## config.mk

```make
export PLATFORM = ihp-sg13g2
export DESIGN_NAME = fadd_rr_sched
export DESIGN_NICKNAME = d
export VERILOG_FILES = /design/src/rtl/fadd_rr_sched.sv
export SDC_FILE = /design/constraint.sdc
export NUM_CORES = 1
export LEC_CHECK = 0
export BUFFER_PORTS_ARGS = -buffer_cell sg13g2_buf_4
export CAP_MARGIN = 10
export CORE_MARGIN = 20
export CORE_UTILIZATION = 53
export DETAILED_ROUTE_END_ITERATION = 8
export GPL_TIMING_DRIVEN = 1
export PLACE_DENSITY = 0.91
export SKIP_CTS_REPAIR_TIMING = 1
export SKIP_LAST_GASP = 1
export SLEW_MARGIN = 15
export SYNTH_ARGS = -nofsm -noshare
export SYNTH_HDL_FRONTEND = slang
export SYNTH_SLANG_ARGS = --single-unit
```

## constraint.sdc

```tcl
create_clock -name clk -period 4.8 [get_ports clk]
set_input_delay 0.48 -clock clk [delete_from_list [all_inputs] [get_ports clk]]
set_output_delay 0.48 -clock clk [all_outputs]
set_load 0.03 [all_outputs]
```

## src/rtl/fadd_rr_sched.sv

```systemverilog
// Round-robin scheduler sharing one combinational float adder among N requesters.
// Ports:
//   clk, rst              clock (rising edge), asynchronous active-high reset
//   req_valid/req_ready   per-requester handshake; req_ready is one-hot or zero
//   req_a/req_b           packed operands, requester i on bits [32*i+31:32*i]
//   fa_a/fa_b             operands to the shared adder, straight from the issue stage
//   fa_sum                adder result, combinational from fa_a/fa_b
//   out_valid/out_ready   result handshake
//   out_data/out_id       sum and the requester index that issued it
//   ops_done              count of completed output handshakes (wraps)
module fadd_rr_sched #(
  parameter int unsigned N    = 4,
  parameter int unsigned ID_W = 2
) (
  input  logic              clk,
  input  logic              rst,
  input  logic [N-1:0]      req_valid,
  output logic [N-1:0]      req_ready,
  input  logic [N*32-1:0]   req_a,
  input  logic [N*32-1:0]   req_b,
  output logic [31:0]       fa_a,
  output logic [31:0]       fa_b,
  input  logic [31:0]       fa_sum,
  output logic              out_valid,
  input  logic              out_ready,
  output logic [31:0]       out_data,
  output logic [ID_W-1:0]   out_id,
  output logic [31:0]       ops_done
);

  localparam int unsigned DW = 32;
  localparam int unsigned PW = ID_W + 1;

  // Pipeline and arbiter state
  logic [ID_W-1:0] ptr_q, ptr_d;
  logic            s1_valid_q, s1_valid_d;
  logic [DW-1:0]   s1_a_q, s1_a_d;
  logic [DW-1:0]   s1_b_q, s1_b_d;
  logic [ID_W-1:0] s1_id_q, s1_id_d;
  logic            s2_valid_q, s2_valid_d;
  logic [DW-1:0]   s2_data_q, s2_data_d;
  logic [ID_W-1:0] s2_id_q, s2_id_d;
  logic [DW-1:0]   ops_done_q, ops_done_d;

  logic            s2_adv, s1_adv, s1_load;
  logic            grant_found, accept, out_hs;
  logic [ID_W-1:0] grant_id;
  logic [PW-1:0]   idx;
  logic [DW-1:0]   a_arr [N];
  logic [DW-1:0]   b_arr [N];

  // Unpack the per-requester operand buses
  always_comb begin
    for (int unsigned i = 0; i < N; i++) begin
      a_arr[i] = req_a[DW*i +: DW];
      b_arr[i] = req_b[DW*i +: DW];
    end
  end

  // Stall network
  always_comb begin
    s2_adv  = !s2_valid_q || out_ready;
    s1_adv  = s1_valid_q && s2_adv;
    s1_load = !s1_valid_q || s2_adv;
    out_hs  = s2_valid_q && out_ready;
  end

  // Rotating priority search starting at ptr; idx is one bit wider so ptr+k never overflows
  always_comb begin
    grant_found = 1'b0;
    grant_id    = '0;
    idx         = '0;
    for (int unsigned k = 0; k < N; k++) begin
      idx = PW'(ptr_q) + PW'(k);
      if (idx >= PW'(N)) idx = idx - PW'(N);
      if (!grant_found && req_valid[idx[ID_W-1:0]]) begin
        grant_found = 1'b1;
        grant_id    = idx[ID_W-1:0];
      end
    end
  end

  // Grant only when the issue stage can take it; nothing is offered during reset
  always_comb begin
    accept    = grant_found && s1_load && !rst;
    req_ready = '0;
    if (accept) req_ready[grant_id] = 1'b1;
  end

  // Next-state logic
  always_comb begin
    ptr_d      = ptr_q;
    s1_valid_d = s1_valid_q;
    s1_a_d     = s1_a_q;
    s1_b_d     = s1_b_q;
    s1_id_d    = s1_id_q;
    s2_valid_d = s2_valid_q;
    s2_data_d  = s2_data_q;
    s2_id_d    = s2_id_q;
    ops_done_d = ops_done_q + DW'(out_hs);

    // S1 data regs hold when the slot empties without a new request
    if (s1_load) begin
      s1_valid_d = accept;
      if (accept) begin
        s1_a_d  = a_arr[grant_id];
        s1_b_d  = b_arr[grant_id];
        s1_id_d = grant_id;
        ptr_d   = (grant_id == ID_W'(N - 1)) ? '0 : grant_id + 1'b1;
      end
    end

    if (s1_adv) begin
      s2_valid_d = 1'b1;
      s2_data_d  = fa_sum;
      s2_id_d    = s1_id_q;
    end else if (out_hs) begin
      s2_valid_d = 1'b0;
    end
  end

  // State registers
  always_ff @(posedge clk or posedge rst) begin
    if (rst) begin
      ptr_q      <= '0;
      s1_valid_q <= 1'b0;
      s1_a_q     <= '0;
      s1_b_q     <= '0;
      s1_id_q    <= '0;
      s2_valid_q <= 1'b0;
      s2_data_q  <= '0;
      s2_id_q    <= '0;
      ops_done_q <= '0;
    end else begin
      ptr_q      <= ptr_d;
      s1_valid_q <= s1_valid_d;
      s1_a_q     <= s1_a_d;
      s1_b_q     <= s1_b_d;
      s1_id_q    <= s1_id_d;
      s2_valid_q <= s2_valid_d;
      s2_data_q  <= s2_data_d;
      s2_id_q    <= s2_id_d;
      ops_done_q <= ops_done_d;
    end
  end

  assign fa_a      = s1_a_q;
  assign fa_b      = s1_b_q;
  assign out_valid = s2_valid_q;
  assign out_data  = s2_data_q;
  assign out_id    = s2_id_q;
  assign ops_done  = ops_done_q;

endmodule

```

# Yosys cells after proc, flatten, opt, wreduce, memory -nomap -nowiden
# Cells that the tools add are included.
totals:
  regBits: 136
  in_bits: 295
  wordCells: 81
classes:
  eq_ne: 1
  mux: 32
  add_sub_neg: 9
  n_bitwise: 1
  reduce_logical: 18
  magnitude_cmp: 11
op_table:
  columns: ["operator", "count"]
  rows:
  - ["$bmux W32 S2", 2]
  - ["$mux W32", 4]
  - ["$add A32 B1 Y32", 1]
  - ["$mux W2", 9]
  - ["$lt A2 B3 Y1 const B", 5]
  - ["$ge A3 B3 Y1 const B", 4]
  - ["$mux W1", 11]
  - ["$bmux W1 S2", 4]
  - ["$logic_and A1 B1 Y1", 8]
  - ["$sub A2 B1 Y2 const B", 4]
  - ["$add A2 B2 Y3 const B", 2]
  - ["$logic_not A1 Y1", 6]
  - ["$mux W4", 1]
  - ["$add A2 B1 Y3 const B", 1]
  - ["$ge A2 B3 Y1 const B", 1]
  - ["$not A2 Y3", 1]
  - ["$add A2 B1 Y2 const B", 1]
  - ["$demux W1 S2", 1]
  - ["$eq A2 B2 Y1 const B", 1]
  - ["$ge A2 B1 Y1 const B", 1]
  - ["$logic_or A1 B1 Y1", 2]
  - ["$reduce_and A2 Y1", 1]
  - ["$reduce_bool A2 Y1", 1]

# Longest topological paths before layout
# Gate-level depths: netlist of run 1.
depth:
  word_depth: 19
  mapped_depth: 9
  ltp_nobuf: 5

# Worst setup path before layout of run 1
# No wires, ideal clock.
synth_timing:
  path_kind: "in2out"
  from: "input out_ready"
  to: "output req_ready[3]"
  t_arrival_ns: 1.320
  cell_stages: 7
  n_path_buf: 3
  setup_slack_ns: 3.000
  t_required_ns: 4.320
  cell_sequence: "nor2b_1 a221oi_1 buf_1 nand4_1 buf_1 buf_1 nor2_1"
synth_via:
  elab_chain_cells: 5
synth_lines:
  columns: ["item", "line", "source"]
  rows:
  - ["from (decl)", "25", "input logic out_ready,"]
  - ["$logic_or A1 B1 Y1", "62", "s2_adv = !s2_valid_q || out_ready;"]
  - ["$logic_or A1 B1 Y1", "64", "s1_load = !s1_valid_q || s2_adv;"]
  - ["$logic_and A1 B1 Y1 (2 in a row)", "85", "accept = grant_found && s1_load && !rst;"]
  - ["$mux W4", "87", "if (accept) req_ready[grant_id] = 1'b1;"]
  - ["to (decl)", "18", "output logic [N-1:0] req_ready,"]
# Every way passes these cells.

# Final worst setup path of run 1
layout_timing:
  from: "register s2_valid_q (netlist: out_valid)"
  to: "output req_ready[3]"
layout_via:
  elab_chain_cells: 6
layout_lines:
  columns: ["item", "line", "source"]
  rows:
  - ["from (decl)", "40", "logic s2_valid_q, s2_valid_d;"]
  - ["from (signal assigned)", "140", "s2_valid_q <= s2_valid_d;"]
  - ["$logic_not A1 Y1", "62", null]
  - ["$logic_or A1 B1 Y1", "62", null]
  - ["$logic_or A1 B1 Y1", "64", null]
  - ["$logic_and A1 B1 Y1 (2 in a row)", "85", null]
  - ["$mux W4", "87", null]
# Every way passes these cells.

==> results by group, run 1 <==
Layout
  • Diodes inserted: 0
  • Most common cell after layout, fill and taps aside: buf_4
  • Nets: 1,732
  • Area grow syn2layout: 53.8%
  • Share of cells above drive strength 1: 33.2%
  • Highest-count cells in the layout ignoring fill and taps: buf_4, buf_1, nand3_1
  • Core Util, Final: 83.9%

Floorplan
  • # rows: 43
  • Initial core utilization: 54.5%
  • Die W: 207 um
  • CORE AREA: 27,100 um2
  • Die area: 42,800 um2
  • TAP cells: 0
  • Io pins: 430
  • Die H: 207 um

Routing
  • Drt wl/cell: 37.3 um
  • Metal3 WL: 24.6 mm
  • Drt via density: 6.85
  • Initial DRC Count: 867
  • DRC: 0
  • DRT Pass-1 Iters: 4
  • Final wirelength: 53.9 mm
  • Routed Metal4 length: 3.77 mm
  • Wl on Metal2: roughly 26 mm
  • Post-route ant nets: 0
  • Vias: 9,886

Logic synthesis
  • Post-synth top area share: 45.1%
  • Yosys reg bits: between 100 and 150
  • Syn Area/Cell: between 15 and 20 um2
  • Seq/Total Area, Yosys: a little under half
  • Main synth FF type: dfrbpq_1
  • YS warnings: 1
  • Synth area leader: dfrbpq_1
  • Syn_nets: 1,209
  • Post-Synthesis Cell Area: about 15,000 um2
  • Synth area leaders: dfrbpq_1, nand3_1, o21ai_1
  • Synth unique cells: 27
  • Post-Synthesis Cells: 914

Setup path
  • FF-to-FF End: fa_b[25]
  • Crit path from: out_valid
  • Critical setup path kind: flop to output pin
  • FF-to-FF Start: ptr_q[1]
  • Startpoint types: flop
  • R2r worst-path depth: 10
  • Worst endpoint data arrival time: 1.74 ns
  • Worst-path fanout max: 7
  • CP endpoint kind: output pin
  • R2r setup slk: 2.66 ns
  • Worst EP required: 4.32 ns

Global route
  • Remaining Overflow, GRT: 0
  • Number of global-route vias before repair: 9,852
  • First-pass GRT wire length: 77.9 mm
  • Largest net degree at the start of global routing: 17
  • Antenna violations before repair: 0
  • Global Route Usage Sum: about 17%

Pwr
  • PD cells: 238 nW/um2
  • Peak VDD IR: 0.00297 V
  • Leakage: 526 nW
  • Tot Pwr: between 5 and 6 mW

Worst hold path
  • Worst hold start: ops_done[22]
  • Hold-critical path depth: 1
  • Min-Delay Path Class: flop to flop
  • Hold Path Sink: ops_done[22]

Timing
  • Period minus WS final: 2.22 ns
  • Setup TNS: 0 ns
  • Final Hold Viols: 0
  • Final Max Slew Viols: 0
  • Final Setup Violations: 0
  • Final critical-path share of the clock period: a little under half
  • Top achievable clock speed: 0.449 GHz
  • Pins over their fanout limit: 1
  • RSZ-0062 raised after global routing: false
  • Max-slew headroom: 83.6%
  • Worst slew pin tran: 0.412 ns
  • Worst Skew: roughly 0.014 ns

Placed design
  • DP HPWL: 41.6 mm
  • Port Buf Inserts: 429
  • Gpl congestion: between 0.6 and 0.7

Outcome
  • Failing checks: max-fanout violations
  • Status: finished, violations left

Clock tree
  • CTS Buffer Depth: 3
  • Clock root cell: buf_8
  • CTS tree: done
  • # clock sinks: 136
  • Clock Latency Late Sink: 0.38 ns
  • Num CTS Buffers: 49
  • Worst-path clk slew: 0.02 ns
  • CTS HTree Levels: 5

Run
  • Max-cap viol count: 0
==> cell families after synthesis <==
| family | synth area share (%) |
|---|---|
| buffers and inverters | 6.53 |
| AO/OA/AOI/OAI | 18.8 |
| AND/OR/NAND/NOR | 22.2 |
| XOR/XNOR | 3.25 |
| flip-flops | 45.1 |
| multiplexers | 4.06 |
==> final cells by class <==
| cell class | count | area (um2) |
|---|---|---|
| Sequential cell | 136 | 6660 |
| Timing Repair Buffer | 581 | 7330 |
| Inverter | 5 | 27.2 |
| Clock inverter | 8 | 43.5 |
| Fill cell | 902 | 4370 |
| Multi-Input combinational cell | 664 | 7130 |
| Clock buffer | 49 | 1500 |
==> worst max-delay path, stage by stage, from the launching register on <==
cell,delay [ns]
dfrbpq_1,0.23
nor2b_1,0.11
a221oi_1,0.18
nand4_1,0.39
buf_1,0.19
nor2_1,0.11
buf_4,0.16
==> state kept, by name, indices dropped and copies added (netlist names) <==
signal,count
out_id,2
s1_valid_q,1
fa_a,32
ops_done,32
fa_b,32
out_valid,1
s1_id_q,2
out_data,32
ptr_q,2
==> metal layers <==
layer   vias up  global-route usage, %  part of all wire [%]
Metal5        -                      0                 0.041
Metal4        8                   1.29                   7.0
Metal3      606                   26.2                    46
Metal2     4744                   40.5                    47
Metal1     4528                      -                     -
==> how the worst max path moves through the flow <==
stage / end / slack (ns)
2_1_floorplan: fa_a[0] / 1.79
3_3_place_gp: fa_b[25] / 2.58
3_5_place_dp: fa_a[31] / 2.44
4_1_cts: req_ready[3] / 2.58
5_1_grt: req_ready[1] / 2.45
6_report: req_ready[3] / 2.58
==> stage by stage <==
step           setup slack, ns  instances  area [um2]  hold WS [ns]
2_1_floorplan             1.79        914       14800         0.262
3_3_place_gp              2.58       1386       21200         0.272
3_5_place_dp              2.44       1386       21200         0.280
4_1_cts                   2.58       1443       22700         0.290
5_1_grt                   2.45       1443       22700         0.264
6_report                  2.58       1443       22700         0.300
==> power breakdown <==
part	total, mW	switching [mW]	internal (mW)
combinational	1.84	1.01	0.826
sequential	2.12	0.146	1.98
clock	1.43	0.441	0.992
==> Yosys cell counts (12+ instances only) <==
cell type / instances
or3_1: 64
mux2_1: 33
buf_2: 54
nor2b_1: 67
nand4_1: 12
dfrbpq_1: 136
nand3_1: 137
a21oi_1: 66
a221oi_1: 65
buf_1: 51
nand2_1: 18
xnor2_1: 27
o21ai_1: 132
No activity file was read; power rests on OpenSTA's default activity.
==> run 2, diff against run 1 <==
--- a/config.mk
+++ b/config.mk
@@ -8,10 +8,10 @@
 export BUFFER_PORTS_ARGS = -buffer_cell sg13g2_buf_4
 export CAP_MARGIN = 10
 export CORE_MARGIN = 20
-export CORE_UTILIZATION = 53
+export CORE_UTILIZATION = 49
 export DETAILED_ROUTE_END_ITERATION = 8
 export GPL_TIMING_DRIVEN = 1
-export PLACE_DENSITY = 0.91
+export PLACE_DENSITY = 0.85
 export SKIP_CTS_REPAIR_TIMING = 1
 export SKIP_LAST_GASP = 1
 export SLEW_MARGIN = 15
==> constraint.sdc (replaced) <==
create_clock -name clk -period 2.09 [get_ports clk]
set_input_delay 0.209 -clock clk [delete_from_list [all_inputs] [get_ports clk]]
set_output_delay 0.209 -clock clk [all_outputs]
set_load 0.03 [all_outputs]
==> results by group, run 2 (synthesis results as in run 1) <==
Timing
  • Worst Hold Slack: 0.0445 ns
  • Final critical-path share of the clock period: 92.1%
  • Worst slew pin tran: 0.431 ns
  • Final Setup Violations: 0
  • Pins over their fanout limit: 1
  • Period minus WS final: 1.92 ns
  • Final Hold Viols: 0
  • Max-slew headroom: 82.8%
  • Setup TNS: 0 ns
  • Worst Skew: 0.0155 ns
  • Top achievable clock speed: between 0.5 and 0.6 GHz
  • Worst setup margin: 0.166 ns
  • Final Max Slew Viols: 0
  • RSZ-0062 raised after global routing: false

Routing
  • DRT Pass-1 Iters: 4
  • Vias: 9,678
  • DRC: 0
  • Drt via density: approximately 6.5
  • Post-route ant nets: 0
  • Drt wl/cell: around 36 um
  • Initial DRC Count: slightly above 600
  • Final wirelength: 53.4 mm

Layout
  • Share of cells above drive strength 1: 33.5%
  • Non-Filler Instances: 1,479
  • Core Util, Final: 78.5%
  • Area of the multi-input gates: 7130 um2
  • Post-route cell area: 23,200 um2
  • Area grow syn2layout: 56.9%
  • Highest-count cells in the layout ignoring fill and taps: buf_4, buf_1, nand3_1
  • Register area: 6660 um2
  • Most common cell after layout, fill and taps aside: buf_4
  • Nets: 1,768
  • Fillers: 1,131
  • Diodes inserted: 0

Setup path
  • CP max stage delay: 0.26 ns
  • CP Cell Sequence: nor2b_1, a221oi_1, nand4_1, buf_2, buf_1, nor2_1, buf_4
  • Slowest-stage cell, CP: a221oi_1
  • Critical setup path kind: flop to output pin
  • Worst endpoint data arrival time: 1.72 ns
  • Worst EP required: 1.88 ns
  • Worst-path fanout max: 8
  • CP bufs+invs: 3
  • Crit path max-delay family: buffers and inverters
  • Startpoint types: flop
  • CP endpoint kind: output pin

Floorplan
  • TAP cells: 0
  • # rows: 45
  • Io pins: 430
  • Die area: 45,600 um2
  • CORE AREA: 29,500 um2
  • Die H: 214 um
  • Initial core utilization: 50.1%
  • Die W: 214 um

Clock tree
  • Num CTS Buffers: between 40 and 50
  • # clock sinks: roughly 140
  • Worst-path clk slew: 0.02 ns
  • CTS HTree Levels: 5
  • Clock Latency Late Sink: 0.37 ns
  • CTS tree: done
  • CTS Buffer Depth: 3
  • Clock root cell: buf_8

Global route
  • Number of global-route vias before repair: 9,545
  • Largest net degree at the start of global routing: 17
  • Remaining Overflow, GRT: 0
  • Antenna violations before repair: 0
  • Global Route Usage Sum: 14.7%
  • First-pass GRT wire length: 74.1 mm

Placed design
  • Post-Place Worst Slack: about 0.4 ns
  • Gpl congestion: approximately 0.66
  • Port Buf Inserts: around 430
  • Post-placement cell area: 21,400 um2
  • DP HPWL: 41.6 mm
  • Placed insts: 1,411

Pwr
  • Tot Pwr: 12.4 mW
  • Leakage: 644 nW
  • PD cells: between 500 and 600 nW/um2
  • Peak VDD IR: ~0.0073 V

Outcome
  • Failing checks: max-fanout violations
  • Status: finished, violations left

Worst hold path
  • Min-Delay Path Class: input port to flop

Run
  • Max-cap viol count: 0
-- run 2: final cells by class --
cell class                 instances  share of cell area, %
clock buffer                      49                   6.50
inverter                           5                  0.125
sequential                       136                   28.8
multi-input combinational        664                   30.8
clock inverter                     8                  0.188
timing repair buffer             617                   33.6
-- run 2: final timing paths --
check                            from      endpoint  slack, ns  cells after the start
hold / removal             fa_sum[16]  out_data[16]       0.04                      2
max in group asynchronous         rst  out_data[26]       1.37                      5
setup / recovery            out_valid  req_ready[3]       0.17                      7
setup reg to reg            out_valid  ops_done[31]       0.28                      5
min in group asynchronous         rst  ops_done[30]       0.11                      2
hold reg to reg            s1_id_q[1]    s1_id_q[1]       0.29                      2
-- run 2: report_power, final --
part	internal, mW	switching (mW)
Combinational	1.99	2.32
Clock	2.28	1.00
Sequential	4.54	0.320
Total	8.80	3.65
-- run 2: layer usage --
metal | part of all wire [%] | GRT usage, % | routed length, um | up-vias
Metal1 | - | - | - | 4601
Metal2 | 49 | 35.6 | 26000 | 4639
Metal3 | 45 | 23.5 | 24200 | 428
Metal4 | 5.8 | 1.16 | 3080 | 10
Metal5 | 0.077 | 0 | 41 | -
==> run 3, diff against run 2 <==
--- a/config.mk
+++ b/config.mk
@@ -7,11 +7,13 @@
 export LEC_CHECK = 0
 export BUFFER_PORTS_ARGS = -buffer_cell sg13g2_buf_4
 export CAP_MARGIN = 10
+export CELL_PAD_IN_SITES_DETAIL_PLACEMENT = 1
+export CELL_PAD_IN_SITES_GLOBAL_PLACEMENT = 2
 export CORE_MARGIN = 20
-export CORE_UTILIZATION = 49
+export CORE_UTILIZATION = 29
 export DETAILED_ROUTE_END_ITERATION = 8
 export GPL_TIMING_DRIVEN = 1
-export PLACE_DENSITY = 0.85
+export PLACE_DENSITY = 0.83
 export SKIP_CTS_REPAIR_TIMING = 1
 export SKIP_LAST_GASP = 1
 export SLEW_MARGIN = 15
==> results by group, run 3 (synthesis results as in run 1) <==
Timing
  • Final critical-path share of the clock period: between 80 and 90%
  • Final Max Slew Viols: 0
  • Max-slew headroom: 88.3%
  • Top achievable clock speed: 0.541 GHz
  • Final Hold Viols: 0
  • Worst slew pin tran: 0.292 ns
  • Pins over their fanout limit: 1
  • RSZ-0062 raised after global routing: false
  • Final Setup Violations: 0
  • Worst Skew: 0.0152 ns
  • Worst setup margin: 0.242 ns
  • Setup TNS: 0 ns
  • Period minus WS final: 1.85 ns

Setup path
  • Worst endpoint data arrival time: between 1.5 and 2 ns
  • FF-to-FF Start: ptr_q[1]
  • CP max stage delay: 0.26 ns
  • Slowest-stage cell, CP: and3_1
  • Startpoint types: flop
  • CP Cell Sequence: nand2b_1, and3_1, buf_2, nand2_1, nor2_1, buf_4
  • Crit path max-delay family: simple AND/OR/NAND/NOR gates
  • Critical setup path kind: flop to output pin
  • R2r worst-path depth: 8
  • CP endpoint kind: output pin
  • FF-to-FF End: fa_b[4]
  • CP bufs+invs: 2
  • Crit path from: ptr_q[1]
  • Worst-path fanout max: 8
  • Worst EP required: 1.88 ns
  • R2r setup slk: around 0.4 ns

Floorplan
  • Initial core utilization: 29.9%
  • Die W: 266 um
  • TAP cells: 0
  • Die H: 266 um
  • Io pins: 430
  • # rows: 58
  • Die area: 70,500 um2
  • CORE AREA: 49,400 um2

Clock tree
  • Clock root cell: buf_8
  • CTS tree: done
  • Clock Latency Late Sink: 0.37 ns
  • Worst-path clk slew: 0.03 ns
  • Num CTS Buffers: 49
  • CTS Buffer Depth: 3
  • CTS HTree Levels: 5
  • # clock sinks: 136

Pwr
  • Leakage: 1690 nW
  • Tot Pwr: between 10 and 15 mW
  • PD cells: 533 nW/um2
  • Peak VDD IR: around 0.011 V

Routing
  • DRT Pass-1 Iters: 5
  • Drt via density: 6.09
  • Vias: 9,128
  • Drt wl/cell: 38.8 um
  • DRC: 0
  • Initial DRC Count: 520
  • Post-route ant nets: 0
  • Final wirelength: between 50 and 60 mm

Layout
  • Area grow syn2layout: 58.6%
  • Core Util, Final: 47.4%
  • Most common cell after layout, fill and taps aside: buf_4
  • Nets: around 1.8k
  • Share of cells above drive strength 1: between 30% and 40%
  • Diodes inserted: 0
  • Highest-count cells in the layout ignoring fill and taps: buf_4, buf_1, nand3_1

Placed design
  • DP HPWL: 48.0 mm
  • Gpl congestion: 0.616
  • Port Buf Inserts: 429
  • Post-Place Worst Slack: 0.359 ns

Worst hold path
  • Min-Delay Path Class: input port to flop
  • Hold Path Sink: out_data[4]
  • Hold-critical path depth: 2
  • Worst hold start: fa_sum[4]

Global route
  • Remaining Overflow, GRT: 0
  • Antenna violations before repair: 0
  • First-pass GRT wire length: ~81 mm
  • Global Route Usage Sum: 10.4%
  • Largest net degree at the start of global routing: 17
  • Number of global-route vias before repair: between 9k and 10k

Outcome
  • Failing checks: max-fanout violations
  • Status: finished, violations left

Run
  • Max-cap viol count: 0
run 3: cell type report:
| type | count | area, um2 |
|---|---|---|
| clock buffers | 49 | 1500 |
| repair buffers | 637 | 8030 |
| fillers | 3340 | 25900 |
| inverters | 5 | 29.0 |
| multi-input cells | 664 | 7130 |
| clock inverters | 8 | 43.5 |
| flip-flops and latches | 136 | 6660 |
run 3: report_power, final:
part	switching (mW)	internal [mW]
registers	0.305	4.54
logic	2.38	1.98
clock network	0.995	2.28
run 3: worst max path at each step:
stage                         endpoint  slack (ns)  cells after the start
after CTS                 req_ready[2]        0.20                      6
after floorplan                fa_a[0]        0.49                      1
after detailed placement       fa_b[2]        0.36                      9
after global placement        fa_a[28]        0.40                      9
after global routing      req_ready[2]        0.09                      6
final                     req_ready[2]        0.24                      6
run 3: per-stage QoR:
| stage | hold WS [ns] | cell area, um2 | std cells |
|---|---|---|---|
| CTS | 0.00965 | 23000 | 1472 |
| detailed placement | 0.276 | 21400 | 1415 |
| finish | 0.0393 | 23400 | 1499 |
| floorplan | 0.262 | 14800 | 914 |
| global placement | 0.271 | 21400 | 1415 |
| global route | -0.000493 | 23400 | 1499 |
run 3: layer usage:
layer | vias to the layer above | global-route usage [%] | wire [um]
Metal4 | 2 | 0 | 820
Metal1 | 4642 | - | -
Metal5 | - | 0 | 7
Metal3 | 156 | 18.0 | 28000
Metal2 | 4328 | 24.2 | 29200
